**config.mk**
```make
export PLATFORM = asap7
export DESIGN_NAME = fft_frame_gen
export DESIGN_NICKNAME = d
export VERILOG_FILES = /design/src/rtl/fft_frame_gen.sv
export SDC_FILE = /design/constraint.sdc
export NUM_CORES = 1
export LEC_CHECK = 0
export BUFFER_PORTS_ARGS = -buffer_cell BUFx2_ASAP7_75t_R
export CORE_UTILIZATION = 31
export CORNER = BC
export CTS_BUF_LIST = BUFx8_ASAP7_75t_R
export DETAILED_ROUTE_END_ITERATION = 7
export PLACE_DENSITY = 0.54
export SETUP_SLACK_MARGIN = 2.0
export SLEW_MARGIN = 20
export SYNTH_ARGS = -nofsm -noshare
export SYNTH_HDL_FRONTEND = slang
export SYNTH_SLANG_ARGS = --single-unit
```
**constraint.sdc**
```tcl
# times in ps, capacitances in fF
create_clock -name clk -period 240 [get_ports clk]
set_input_delay 0 -clock clk [delete_from_list [all_inputs] [get_ports clk]]
set_output_delay 0 -clock clk [all_outputs]
set_load 1 [all_outputs]
```
**src/rtl/fft_frame_gen.sv**
```systemverilog
// Frame generator: cuts a free-running sample stream into FRAME_LEN-beat AXI-Stream frames through a small FWFT FIFO.
// Optional input decimation is compiled in with FFT_FRAME_GEN_DECIM_EN.
module fft_frame_gen #(
  parameter int DW         = 16,
  parameter int FRAME_LEN  = 1024,
  parameter int FIFO_DEPTH = 16
`ifdef FFT_FRAME_GEN_DECIM_EN
  ,
  parameter int DECIM_W    = 8
`endif
) (
  input  logic               clk,
  input  logic               reset_n,
  input  logic [DW-1:0]      sample_in,
  input  logic               sample_valid,
  input  logic               arm,
  input  logic               continuous,
  input  logic               stop,
`ifdef FFT_FRAME_GEN_DECIM_EN
  input  logic [DECIM_W-1:0] decim,
`endif
  output logic [DW-1:0]      tdata_m,
  output logic               tvalid_m,
  output logic               tuser_m,
  output logic               tlast_m,
  input  logic               tready_m,
  output logic               busy,
  output logic               overflow,
  output logic [15:0]        frame_cnt
);

  localparam int IW = (FRAME_LEN > 1) ? $clog2(FRAME_LEN) : 1;
  localparam int AW = $clog2(FIFO_DEPTH);
  localparam logic [IW-1:0] LAST_IDX = IW'(FRAME_LEN - 1);

  typedef enum logic [1:0] {
    IDLE    = 2'd0,
    CAPTURE = 2'd1,
    DRAIN   = 2'd2
  } state_t;

  state_t state, state_nx;

  logic [IW-1:0] idx;
  logic          in_vld;
  logic [DW-1:0] in_data;
  logic          stop_lat;
  logic [AW:0]   wr_ptr, rd_ptr;
  logic [DW+1:0] mem [FIFO_DEPTH];
  logic [DW+1:0] rd_word;
  logic          fifo_empty, fifo_full, rd_en, wr_req, wr_en;
  logic          frame_end, restart, accept, dec_ok;

  // Output stream: tvalid_m && tready_m is a transfer; data/tags hold while tvalid_m && !tready_m.
  assign fifo_empty = (wr_ptr == rd_ptr);
  assign fifo_full  = (wr_ptr[AW] != rd_ptr[AW]) && (wr_ptr[AW-1:0] == rd_ptr[AW-1:0]);
  assign rd_en      = !fifo_empty && tready_m;
  assign wr_req     = in_vld && (state == CAPTURE);
  // A same-cycle read frees a slot, so a write into a full FIFO still lands.
  assign wr_en      = wr_req && (!fifo_full || rd_en);
  assign frame_end  = wr_en && (idx == LAST_IDX);
  assign restart    = continuous && !(stop_lat || stop);
  assign accept     = (state == CAPTURE) && sample_valid && dec_ok;

`ifdef FFT_FRAME_GEN_DECIM_EN
  logic [DECIM_W-1:0] dcnt, decim_lat;
  assign dec_ok = (dcnt == '0);

  always_ff @(posedge clk or negedge reset_n) begin
    if (!reset_n) begin
      dcnt      <= '0;
      decim_lat <= '0;
    end else if (state == IDLE && arm) begin
      dcnt      <= '0;
      decim_lat <= decim;
    end else if (state == CAPTURE && sample_valid) begin
      dcnt <= (dcnt == decim_lat) ? '0 : dcnt + 1'b1;
    end
  end
`else
  assign dec_ok = 1'b1;
`endif

  always_ff @(posedge clk or negedge reset_n) begin
    if (!reset_n) state <= IDLE;
    else          state <= state_nx;
  end

  always_comb begin
    state_nx = state;
    case (state)
      IDLE:    if (arm) state_nx = CAPTURE;
      CAPTURE: if (frame_end && !restart) state_nx = DRAIN;
      DRAIN:   if (fifo_empty && !in_vld) state_nx = IDLE;
      default: state_nx = IDLE;
    endcase
  end

  // idx tracks successful FIFO writes, so a dropped sample never consumes a frame slot.
  always_ff @(posedge clk or negedge reset_n) begin
    if (!reset_n) begin
      idx       <= '0;
      in_vld    <= 1'b0;
      in_data   <= '0;
      stop_lat  <= 1'b0;
      wr_ptr    <= '0;
      rd_ptr    <= '0;
      overflow  <= 1'b0;
      frame_cnt <= '0;
    end else begin
      in_vld <= accept;
      if (accept) in_data <= sample_in;
      if (state == IDLE && arm) begin
        idx      <= '0;
        overflow <= 1'b0;
      end else if (wr_en) begin
        idx <= frame_end ? '0 : idx + 1'b1;
      end
      if (wr_req && !wr_en) overflow <= 1'b1;
      stop_lat <= (state == CAPTURE) && (state_nx == CAPTURE) && (stop_lat || stop);
      if (wr_en) wr_ptr <= wr_ptr + 1'b1;
      if (rd_en) begin
        rd_ptr <= rd_ptr + 1'b1;
        if (rd_word[DW]) frame_cnt <= frame_cnt + 1'b1;
      end
    end
  end

  always_ff @(posedge clk) begin
    if (wr_en) mem[wr_ptr[AW-1:0]] <= {idx == '0, idx == LAST_IDX, in_data};
  end

  // Storage is never reset, so outputs are gated by tvalid_m to read zero when empty.
  assign rd_word  = mem[rd_ptr[AW-1:0]];
  assign tvalid_m = !fifo_empty;
  assign tdata_m  = tvalid_m ? rd_word[DW-1:0] : '0;
  assign tuser_m  = tvalid_m && rd_word[DW+1];
  assign tlast_m  = tvalid_m && rd_word[DW];
  assign busy     = (state != IDLE);

endmodule

```
**asap7_excerpts/config.mk**
```make
# From asap7/config.mk (excerpt)
# A value set with ?= is a default, which the design's own settings replace.
export DONT_USE_CELLS          = *x1p*_ASAP7* *xp*_ASAP7*
export DONT_USE_CELLS          += SDF* ICG*
export MIN_ROUTING_LAYER       ?= M2
export MIN_CLK_ROUTING_LAYER   ?= M4
export MAX_ROUTING_LAYER       ?= M7
```
**asap7_excerpts/tech.lef**
```lef
# From asap7/lef/asap7_tech_1x_201209.lef (excerpt)
LAYER M2
  TYPE ROUTING ;
  DIRECTION HORIZONTAL ;
  WIDTH 0.018 ;
  PITCH 0.045 0.036 ;
END M2
LAYER M3
  TYPE ROUTING ;
  DIRECTION VERTICAL ;
  PITCH 0.036 ;
  WIDTH 0.018 ;
END M3
LAYER M4
  TYPE ROUTING ;
  DIRECTION HORIZONTAL ;
  PITCH 0.048 ;
  WIDTH 0.024 ;
END M4
LAYER M5
  TYPE ROUTING ;
  DIRECTION VERTICAL ;
  PITCH 0.048 ;
  WIDTH 0.024 ;
END M5
LAYER M6
  TYPE ROUTING ;
  DIRECTION HORIZONTAL ;
  PITCH 0.064 ;
  WIDTH 0.032 ;
END M6
LAYER M7
  TYPE ROUTING ;
  DIRECTION VERTICAL ;
  PITCH 0.064 ;
  WIDTH 0.032 ;
  TYPE ROUTING ;
  DIRECTION VERTICAL ;
END M7
# From asap7/lef/asap7sc7p5t_28_R_1x_220121a.lef (excerpt)
SITE asap7sc7p5t
  CLASS CORE ;
  SIZE 0.054 BY 0.270 ;
END asap7sc7p5t
```
**asap7_excerpts/setRC.tcl**
```tcl
# From asap7/setRC.tcl (excerpt)
# Resistance in kohm and capacitance in fF, per um of wire. Final timing uses extracted values instead.
set_layer_rc -layer M2 -resistance 4.62311E-02 -capacitance 1.84542E-01
set_layer_rc -layer M3 -resistance 3.63251E-02 -capacitance 1.53955E-01
set_layer_rc -layer M4 -resistance 2.03083E-02 -capacitance 1.89434E-01
set_layer_rc -layer M5 -resistance 1.93005E-02 -capacitance 1.71593E-01
set_layer_rc -layer M6 -resistance 1.18619E-02 -capacitance 1.76146E-01
set_layer_rc -layer M7 -resistance 1.25311E-02 -capacitance 1.47030E-01
set_wire_rc -signal -resistance 3.23151E-02 -capacitance 1.73323E-01
set_wire_rc -clock -resistance 5.13971E-02 -capacitance 1.44549E-01
```
**asap7_excerpts/cells.lib**
```liberty
/* Excerpt of the cell library that the flow read, with its values unchanged. It holds, for a
   selection of cell families, the type with the most total area after synthesis. Some cells of the
   worst setup path after layout are included. Delay tables are given for some arcs of that path,
   cut to the rows and columns near its slews and loads. Units and nominal conditions, the same in
   each file, are given once. Everything else is left out. */
/* asap7/lib/NLDM/asap7sc7p5t_AO_RVT_FF_nldm_211120.lib.gz */
library (asap7sc7p5t_AO_RVT_FF_nldm_211120) {
  delay_model : table_lookup;
  capacitive_load_unit (1,ff);
  leakage_power_unit : "1pW";
  time_unit : "1ps";
  voltage_unit : "1V";
  nom_temperature : 0;
  nom_voltage : 0.77;
  operating_conditions (PVT_0P77V_0C) {
    process : 1;
    temperature : 0;
    voltage : 0.77;
  }
  cell (AOI21x1_ASAP7_75t_R) {
    area : 0.11664;
    leakage_power () {
      value : 80.7926;
    }
    pin (Y) {
      direction : output;
      function : "(!A1 * !B) + (!A2 * !B)";
      max_capacitance : 23.04;
    }
    pin (A1) {
      direction : input;
      capacitance : 1.23979;
      rise_capacitance : 1.22328;
      fall_capacitance : 1.23979;
    }
    pin (A2) {
      direction : input;
      capacitance : 1.08977;
      rise_capacitance : 1.08884;
      fall_capacitance : 1.08977;
    }
    pin (B) {
      direction : input;
      capacitance : 1.24162;
      rise_capacitance : 1.24162;
      fall_capacitance : 1.23913;
    }
  }
}
/* asap7/lib/NLDM/asap7sc7p5t_INVBUF_RVT_FF_nldm_220122.lib.gz */
library (asap7sc7p5t_INVBUF_RVT_FF_nldm_211120) {
  lu_table_template (delay_template_7x7_x1) {
    variable_1 : input_net_transition;
    variable_2 : total_output_net_capacitance;
  }
  cell (BUFx2_ASAP7_75t_R) {
    area : 0.0729;
    pin (Y) {
      direction : output;
      function : "A";
      max_capacitance : 92.16;
      timing () {
        related_pin : "A";
        timing_sense : positive_unate;
        timing_type : combinational;
        cell_fall (delay_template_7x7_x1) {
          index_1 ("5, 10");
          index_2 ("1.44, 2.88, 5.76");
          values ( \
            "13.3951, 15.6055, 19.421", \
            "15.033, 17.2451, 21.0313" \
          );
        }
      }
    }
    pin (A) {
      direction : input;
      capacitance : 0.577042;
      rise_capacitance : 0.577042;
      fall_capacitance : 0.576706;
    }
  }
}
/* asap7/lib/NLDM/asap7sc7p5t_OA_RVT_FF_nldm_211120.lib.gz */
library (asap7sc7p5t_OA_RVT_FF_nldm_211120) {
  lu_table_template (delay_template_7x7_x1) {
    variable_1 : input_net_transition;
    variable_2 : total_output_net_capacitance;
  }
  cell (OA211x2_ASAP7_75t_R) {
    area : 0.11664;
    leakage_power () {
      value : 109.87;
    }
    pin (Y) {
      direction : output;
      function : "(A1 * B * C) + (A2 * B * C)";
      max_capacitance : 92.16;
      timing () {
        related_pin : "A2";
        timing_sense : positive_unate;
        timing_type : combinational;
        cell_fall (delay_template_7x7_x1) {
          index_1 ("10, 20");
          index_2 ("1.44, 2.88");
          values ( \
            "23.5575, 26.3436", \
            "26.6167, 29.4031" \
          );
        }
      }
    }
    pin (A1) {
      direction : input;
      capacitance : 0.541166;
      rise_capacitance : 0.536639;
      fall_capacitance : 0.541166;
    }
    pin (A2) {
      direction : input;
      capacitance : 0.570419;
      rise_capacitance : 0.570067;
      fall_capacitance : 0.570419;
    }
    pin (B) {
      direction : input;
      capacitance : 0.437017;
      rise_capacitance : 0.437017;
      fall_capacitance : 0.430291;
    }
    pin (C) {
      direction : input;
      capacitance : 0.447261;
      rise_capacitance : 0.447261;
      fall_capacitance : 0.439142;
    }
  }
}
/* asap7/lib/NLDM/asap7sc7p5t_SIMPLE_RVT_FF_nldm_211120.lib.gz */
library (asap7sc7p5t_SIMPLE_RVT_FF_nldm_250407) {
  lu_table_template (delay_template_7x7) {
    variable_1 : input_net_transition;
    variable_2 : total_output_net_capacitance;
  }
  cell (AND3x1_ASAP7_75t_R) {
    area : 0.08748;
    pin (Y) {
      direction : output;
      function : "(A * B * C)";
      max_capacitance : 46.08;
      timing () {
        related_pin : "C";
        timing_sense : positive_unate;
        timing_type : combinational;
        cell_fall (delay_template_7x7) {
          index_1 ("10, 20");
          index_2 ("0.72, 1.44, 2.88");
          values ( \
            "13.1027, 15.0537, 18.5917", \
            "15.9746, 17.9579, 21.5274" \
          );
        }
      }
    }
    pin (A) {
      direction : input;
      capacitance : 0.653322;
      rise_capacitance : 0.652422;
      fall_capacitance : 0.653322;
    }
    pin (B) {
      direction : input;
      capacitance : 0.612447;
      rise_capacitance : 0.612447;
      fall_capacitance : 0.601276;
    }
    pin (C) {
      direction : input;
      capacitance : 0.645417;
      rise_capacitance : 0.645417;
      fall_capacitance : 0.633478;
    }
  }
  cell (NAND2x1_ASAP7_75t_R) {
    area : 0.08748;
    cell_leakage_power : 73.0228;
    leakage_power () {
      value : 73.0228;
    }
    pin (Y) {
      direction : output;
      function : "(!A) + (!B)";
      max_capacitance : 46.08;
    }
    pin (A) {
      direction : input;
      capacitance : 1.07898;
      rise_capacitance : 1.07898;
      fall_capacitance : 1.04531;
    }
    pin (B) {
      direction : input;
      capacitance : 1.08055;
      rise_capacitance : 1.07894;
      fall_capacitance : 1.08055;
    }
  }
  cell (OR3x1_ASAP7_75t_R) {
    area : 0.08748;
    pin (Y) {
      direction : output;
      function : "(A) + (B) + (C)";
      max_capacitance : 46.08;
      timing () {
        related_pin : "B";
        timing_sense : positive_unate;
        timing_type : combinational;
        cell_fall (delay_template_7x7) {
          index_1 ("10, 20");
          index_2 ("1.44, 2.88, 5.76");
          values ( \
            "22.8326, 27.0857, 34.4821", \
            "25.0305, 29.2927, 36.6892" \
          );
        }
      }
    }
    pin (A) {
      direction : input;
      capacitance : 0.653695;
      rise_capacitance : 0.653695;
      fall_capacitance : 0.652467;
    }
    pin (B) {
      direction : input;
      capacitance : 0.613187;
      rise_capacitance : 0.60146;
      fall_capacitance : 0.613187;
    }
    pin (C) {
      direction : input;
      capacitance : 0.646268;
      rise_capacitance : 0.633163;
      fall_capacitance : 0.646268;
    }
  }
}
/* asap7/lib/NLDM/asap7sc7p5t_SEQ_RVT_FF_nldm_220123.lib */
library (asap7sc7p5t_SEQ_RVT_FF_nldm_220123) {
  cell (DFFHQNx1_ASAP7_75t_R) {
    area : 0.2916;
    leakage_power () {
      value : 150.698;
    }
    pin (QN) {
      direction : output;
      function : "IQN";
      max_capacitance : 46.08;
    }
    pin (CLK) {
      direction : input;
      capacitance : 0.52201;
      rise_capacitance : 0.517449;
      fall_capacitance : 0.52201;
    }
    pin (D) {
      direction : input;
      capacitance : 0.62135;
      rise_capacitance : 0.62135;
      fall_capacitance : 0.619256;
    }
    ff (IQN,IQNN) {
      clocked_on : "CLK";
      next_state : "!D";
    }
  }
}
```
=== Yosys cells after proc, flatten, opt, wreduce, memory -nomap -nowiden ===
Memories as Yosys holds them, arrays and structs flattened.
Index checks and enable logic that the tools add are counted.

* Add/sub/neg operators: 4
* Reductions and logical operators: 29
* Equal/unequal tests: 7
* Mux-type cells: 12

{| class="wikitable"
|+ Operators by type and width
! kind !! number
|-
| $mux 10 || 3
|-
| $add 16x1->16 const B || 1
|-
| $mux 16 || 1
|-
| $logic_and 1x1->1 || 15
|-
| $add 10x1->10 const B || 1
|-
| $add 5x1->5 const B || 2
|-
| $eq 10x10->1 const B || 1
|-
| $logic_not 10->1 || 1
|-
| $logic_not 1->1 || 6
|-
| $mux 2 || 3
|-
| $pmux 2 s3 || 1
|-
| $reduce_bool 2->1 || 3
|-
| $eq 5x5->1 || 1
|-
| $eq 2x1->1 const B || 2
|-
| $eq 4x4->1 || 1
|-
| $mux 1 || 4
|-
| $eq 2x2->1 const B || 1
|-
| $logic_not 2->1 || 1
|-
| $logic_or 1x1->1 || 2
|-
| $reduce_and 2->1 || 1
|-
| $ne 1x1->1 || 1
|}

* Bits in registers: 57
* Memories: 1
* RAM bits: 288
* Logic and storage cells: 62
* Output and inout port bits: 37
* Input port bits: 23

{| class="wikitable"
|+ Memories
! memory !! depth !! width !! rd ports !! clocked after memory_dff !! wr ports !! RTL line !! RTL
|-
| mem || 16 || 18 || 1 || 0 || 1 || 49 || <nowiki>logic [DW+1:0] mem [FIFO_DEPTH];</nowiki>
|}

=== Logic depth before layout (Yosys ltp) ===
* Depth after elaboration: 12
* Mapped depth: 9

=== Least setup slack after synthesis ===
OpenSTA, ideal clock, no wires.

* Path type: register -> register
* Start: register rd_ptr[3]
* End: memory mem[9][10] (netlist bit)
* Data arrival time: 227.0 ps
* Setup time: 15.1 ps
* Clock period less this slack: 242.0 ps
* Stages on the path, launching flop included: 10
* Buffers on the path: 3
* Setup slack: -2.0 ps
* Cells stage by stage: DFFASRHQNx1 -> XOR2x2 -> OR4x1 -> OA21x2 -> BUFx3 -> AND4x1 -> BUFx3 -> BUFx4f -> NAND2x1 -> OA21x2

* Longest elaborated chain between the ends: 7

{| class="wikitable"
|+ RTL lines
! what !! RTL line !! RTL
|-
| start: declaration || 48 || <nowiki>logic [AW:0] wr_ptr, rd_ptr;</nowiki>
|-
| start signal: assignment || 123 || <nowiki>rd_ptr <= rd_ptr + 1'b1;</nowiki>
|-
| $eq 5x5->1 / $eq 4x4->1 (equally long branches) || 55, 56 ||
|-
| $logic_not 1->1 / $logic_and 1x1->1 (equally long branches) || 57, 56 ||
|-
| $logic_and 1x1->1 / $logic_not 1->1 (equally long branches) || 57, 60 ||
|-
| $logic_or 1x1->1 * || 60 || <nowiki>assign wr_en = wr_req && (!fifo_full || rd_en);</nowiki>
|-
| $logic_and 1x1->1 * || 60 ||
|-
| $mux 1 * || 130 || <nowiki>if (wr_en) mem[wr_ptr[AW-1:0]] <= {idx == '0, idx == LAST_IDX, in_data};</nowiki>
|-
| $mux 1 (implied by the code) * || 130 ||
|-
| end: declaration || 49 ||
|}

Every way passes the cells marked *; elsewhere a longest branch is shown, timed or not.

=== Worst setup path in the final report ===
* Start: register rd_ptr[0]
* End: output tdata_m[8]

* Longest elaborated chain between the ends: 2

{| class="wikitable"
|+ RTL lines
! what !! RTL line !! RTL
|-
| $mem_v2 16x18 / $eq 5x5->1 (equally long branches) || - ||
|-
| $mux 16 * || 136 || <nowiki>assign tdata_m = tvalid_m ? rd_word[DW-1:0] : '0;</nowiki>
|-
| end: declaration || 22 || <nowiki>output logic [DW-1:0] tdata_m,</nowiki>
|}

Marked as above.

=== Use of the excerpt's cells after synthesis ===
{| class="wikitable"
|+ Instances and area
! cell !! number !! area of all instances (µm²)
|-
| DFFHQNx1 || 288 || 83.981
|-
| NAND2x1 || 286 || 25.019
|-
| OA211x2 || 148 || 17.263
|-
| AOI21x1 || 131 || 15.280
|-
| BUFx2 || 141 || 10.279
|-
| OR3x1 || 71 || 6.211
|-
| AND3x1 || 52 || 4.549
|-
| types not in the excerpt (26) || 756 || 80.948
|-
| total || 1873 || 243.530
|}

=== Slew, load and delay along the final worst setup path ===
Loads are pin plus wire capacitance. Wire resistance can move a delay away from a plain table lookup.

* Path type: register -> output
* Launch clock arrival: 63.7 ps

{| class="wikitable"
|+ Arc by arc
! cell !! arc !! edges !! wire delay to the input (ps) !! input transition (ps) !! fanout !! output load (fF) !! arc delay (ps) !! arrival at the output (ps)
|-
| DFFASRHQNx1 || CLK->QN || rise->fall || 0.0 || 11.4 || 3 || 3.08 || 49.2 || 112.9
|-
| BUFx6f || A->Y || fall->fall || 0.3 || 28.4 || 6 || 12.65 || 21.4 || 134.6
|-
| BUFx4 || A->Y || fall->fall || 3.9 || 20.1 || 4 || 5.59 || 26.1 || 164.7
|-
| BUFx4f || A->Y || fall->fall || 0.8 || 13.3 || 9 || 7.74 || 18.6 || 184.1
|-
| OA211x2 || A2->Y || fall->fall || 0.9 || 14.1 || 1 || 1.23 || 24.4 || 209.4
|-
| OR3x1 || B->Y || fall->fall || 0.2 || 10.6 || 1 || 2.04 || 24.5 || 234.1
|-
| AND3x1 || C->Y || fall->fall || 0.5 || 15.9 || 1 || 0.97 || 15.5 || 250.0
|-
| OA21x2 || A2->Y || fall->fall || 0.1 || 8.3 || 1 || 1.27 || 17.5 || 267.6
|-
| BUFx2 || A->Y || fall->fall || 0.2 || 7.7 || 1 || 1.16 || 13.8 || 281.6
|}

* Data arrival time: 281.7 ps
* Data required time: 240.0 ps
* Setup slack: -41.7 ps

==> impl_metrics.py <==
metrics = {
    "clock_network": {
        "clk_latency_ps": 65,
        "clk_path_buf_depth": 3,
        "htree_levels": 2,
        "root_buffer": "BUFx8",
        "cts_tree": "done",
        "cts_buffers": 41,
        "clk_pin_slew_worst_paths_ps": 12,
        "clkSinkCount": 345,
    },
    "worst_setup_path": {
        "crit_required_ps": 240,
        "reg2reg_from": "rd_ptr[0]$_DFFE_PN0P_",
        "r2r_cells": 11,
        "start_kind": "flop",
        "arrival_ps": 282,
        "crit_path_start": "rd_ptr[0]$_DFFE_PN0P_",
        "max_stage_delay_ps": 49,
        "r2r_end": "mem[13][6]$_DFFE_PP_",
        "crit_type": "reg2out",
        "endpoint": "tdata_m[8]",
        "critPathTopFamily": "buffers and inverters",
        "crit_path_max_fanout": 9,
        "cp_num_cells": 8,
        "end_kind": "output port",
        "critPathSlowestCell": "DFFASRHQNx1",
        "cp_num_buf_inv": 4,
        "r2r_slack_ps": -37,
        "crit_chain": "BUFx6f -> BUFx4 -> BUFx4f -> OA211x2 -> OR3x1 -> AND3x1 -> OA21x2 -> BUFx2",
    },
    "sta": {
        "fmax_mhz": 3550,
        "rsz0062_at_grt": "true",
        "period_share_pct": 117,
        "setup_ws_ps": -41.7,
        "drv_slew": 0,
        "finalSetupViolCount": 339,
        "worst_pin_slew_ps": 168,
        "hold_viol": 0,
        "fin_setup_tns_ps": -8750,
        "slew_headroom_pct": 47.6,
        "finClkSkew_ps": 4.86,
        "fin_crit_ps": 282,
    },
    "detailed_routing": {
        "first_iter_violations": 389,
        "wl_m2_um": 2610,
        "wl_per_cell_um": 2.78,
        "postRouteAntennaNets": 0,
        "dr_total_vias": 18376,
        "m3_length_um": 3430,
        "route.detailed.drc": 0,
        "wl_um": 6880,
        "firstDrtPassIters": 4,
        "viasPerCell": 7.42,
        "wl_m4_um": 709,
    },
    "worst_hold_path": {
        "hold_class": "in2reg",
        "min_path_cells": 8,
    },
    "layout": {
        "diodes": 0,
        "fillerInstances": 3696,
        "final_layout_size_suffix_gt1_share_pct": 46.4,
        "layout_commonest_cell": "DFFHQNx1",
        "nets": 2216,
        "layout_common_cells": "DFFHQNx1 (288), NAND2x1 (225), INVx1 (193), BUFx2 (155)",
        "syn2layout_area_growth_pct": 24.0,
    },
    "power": {
        "finalPower_mw": 12.9,
        "ir_drop_mv": 10.3,
        "combPwrFrac_pct": 50.1,
        "pwr_density_cell_mw_per_mm2": 42600,
        "leakagePower_nw": 207,
        "switching_share_pct": 33.9,
        "power_frac_clock_pct": 13.8,
        "p_switching_mw": 4.36,
        "seq_power_share_pct": 36.1,
        "intPower_mw": 8.50,
    },
    "logic_synthesis": {
        "yosysWarnings": 1,
        "async_flop_share_pct": 16.5,
        "ys_seq_area_share_pct": 43.4,
        "synthCells": 1873,
        "syn_avg_cell_area_um2": 0.130,
        "ys.flop_type": "DFFHQNx1",
        "ys_ff_latch": 345,
        "synthesis.area_um2": 244,
        "ys_types": 33,
    },
    "placement": {
        "dp_hpwl_um": 3640,
        "port_buffers": 59,
        "dp_slack_ps": -10.9,
        "routabilityCongestion": 0.541,
    },
    "status": {
        "violations": "negative setup slack",
        "status": "finished with violations",
    },
    "floorplanning": {
        "dieArea_um2": 902,
        "rows": 103,
        "die_width_um": 30.0,
        "fp.coreArea_um2": 778,
        "io_pins": 60,
        "start_util_pct": 31.3,
        "die_h_um": 30.0,
    },
    "grt": {
        "grt_pass1_vias": 15584,
        "grt_max_degree": 43,
        "track_usage_pct": 7.84,
        "grt-ovfl-total": 0,
        "grt_pass1_wl_um": 8820,
    },
    "run": {
        "drv_cap": 0,
    },
}
==> worst register-to-register path, stage by stage (launching register included) <==
cell         delay, ps
DFFASRHQNx1         49
BUFx3               23
BUFx3               16
XOR2x2              19
OR4x1               28
BUFx3               16
OA21x2              24
AND4x2              30
BUFx6f              21
BUFx12f             14
NAND2x2             12
OA21x2              18
==> cell families (layout without fill, tap and decap cells) <==
logic type | Yosys count | in the layout | share of synthesized area, %
AND/OR/NAND/NOR | 658 | 661 | 24.1
AO/OA/AOI/OAI | 489 | 491 | 21.9
buffers and inverters | 351 | 637 | 8.65
flip-flops | 345 | 345 | 43.4
XOR/XNOR | 29 | 29 | 1.91
other | 1 | 57 | 0.0180
==> timing repair <==
action                     CTS  global route
resized for setup          103           258
hold buffers               107             0
setup buffers               13            39
pin swaps                   25           106
setup endpoints to repair   47           334
hold endpoints to repair    70             0
gates cloned                20            49
==> cell usage after synthesis, types with 2 or more instances <==
library cell,count,area share (%)
BUFx2,141,4.2
OR3x4,3,0.16
OR2x2,6,0.22
BUFx6f,2,0.12
OR3x1,71,2.6
AND5x1,4,0.19
OAI21x1,7,0.34
AND4x1,15,0.63
XOR2x2,8,0.53
AND2x2,153,5.5
OA33x2,2,0.12
BUFx3,27,0.97
XNOR2x2,21,1.4
OR4x1,12,0.50
OR3x2,2,0.084
OR5x1,4,0.19
BUFx4f,3,0.14
AO21x1,54,1.9
OA211x2,148,7.1
DFFHQNx1,288,34
OA21x2,146,6.1
NOR2x1,43,1.5
AND3x1,52,1.9
OR4x2,3,0.14
DFFASRHQNx1,57,8.9
NAND2x1,286,10
INVx1,178,3.2
AOI21x1,131,6.3
AND4x2,2,0.096
==> power groups by stage <==
stage / registers (mW) / logic, mW / clock network (mW)
CTS: 4.64 / 5.94 / 1.78
detailed placement: 4.71 / 5.39 / 0
global placement: 4.70 / 5.36 / 0
global route: 4.69 / 6.68 / 1.86
finish: 4.64 / 6.45 / 1.77
floorplan: 4.63 / 4.52 / 0
==> worst min-delay path by stage <==
stage,start,to
floorplan,reset_n,frame_cnt[0]$_DFFE_PN0P_
global placement,sample_in[3],in_data[3]$_DFFE_PN0P_
detailed placement,sample_in[12],in_data[12]$_DFFE_PN0P_
CTS,stop,stop_lat$_DFF_PN0_
global route,stop,stop_lat$_DFF_PN0_
finish,stop,stop_lat$_DFF_PN0_
==> per-layer routing <==
metal	GRT usage, %	vias to the layer above	share of wire (%)
M1	-	6755	-
M2	18.2	10401	38
M6	0	0	0
M5	1.38	0	1.9
M4	1.59	120	10
M3	16.7	1100	50
M7	0	-	0
==> registers in the layout, indices dropped and copies added, names as in the netlist <==
name,flops
stop_lat,1
frame_cnt,16
in_vld,1
in_data,16
overflow,1
idx,10
mem,288
rd_ptr,5
state,2
wr_ptr,5
==> cell type report <==
cell class	count	area (um2)	area share, %
Timing Repair Buffer	389	44.2	14.6
Multi-Input combinational cell	1181	125	41.3
Inverter	178	7.86	2.60
Tap cell	258	7.52	2.49
Clock inverter	20	1.01	0.333
Tie cell	57	2.49	0.825
Sequential cell	345	106	35.0
Clock buffer	50	8.75	2.90
==> per-stage QoR <==
stage | hold slack [ps] | area (um2) | cells | util [%]
3_5_place_dp | 14.9 | 257 | 2182 | 33.0
4_1_cts | 0.674 | 282 | 2392 | 36.3
2_1_floorplan | -16.9 | 247 | 1929 | -
3_3_place_gp | 14.8 | 257 | 2182 | 33.0
5_1_grt | 1.80 | 302 | 2478 | 38.8
6_report | 4.77 | 302 | 2478 | 38.8
Power figures use the tool's default switching activity.
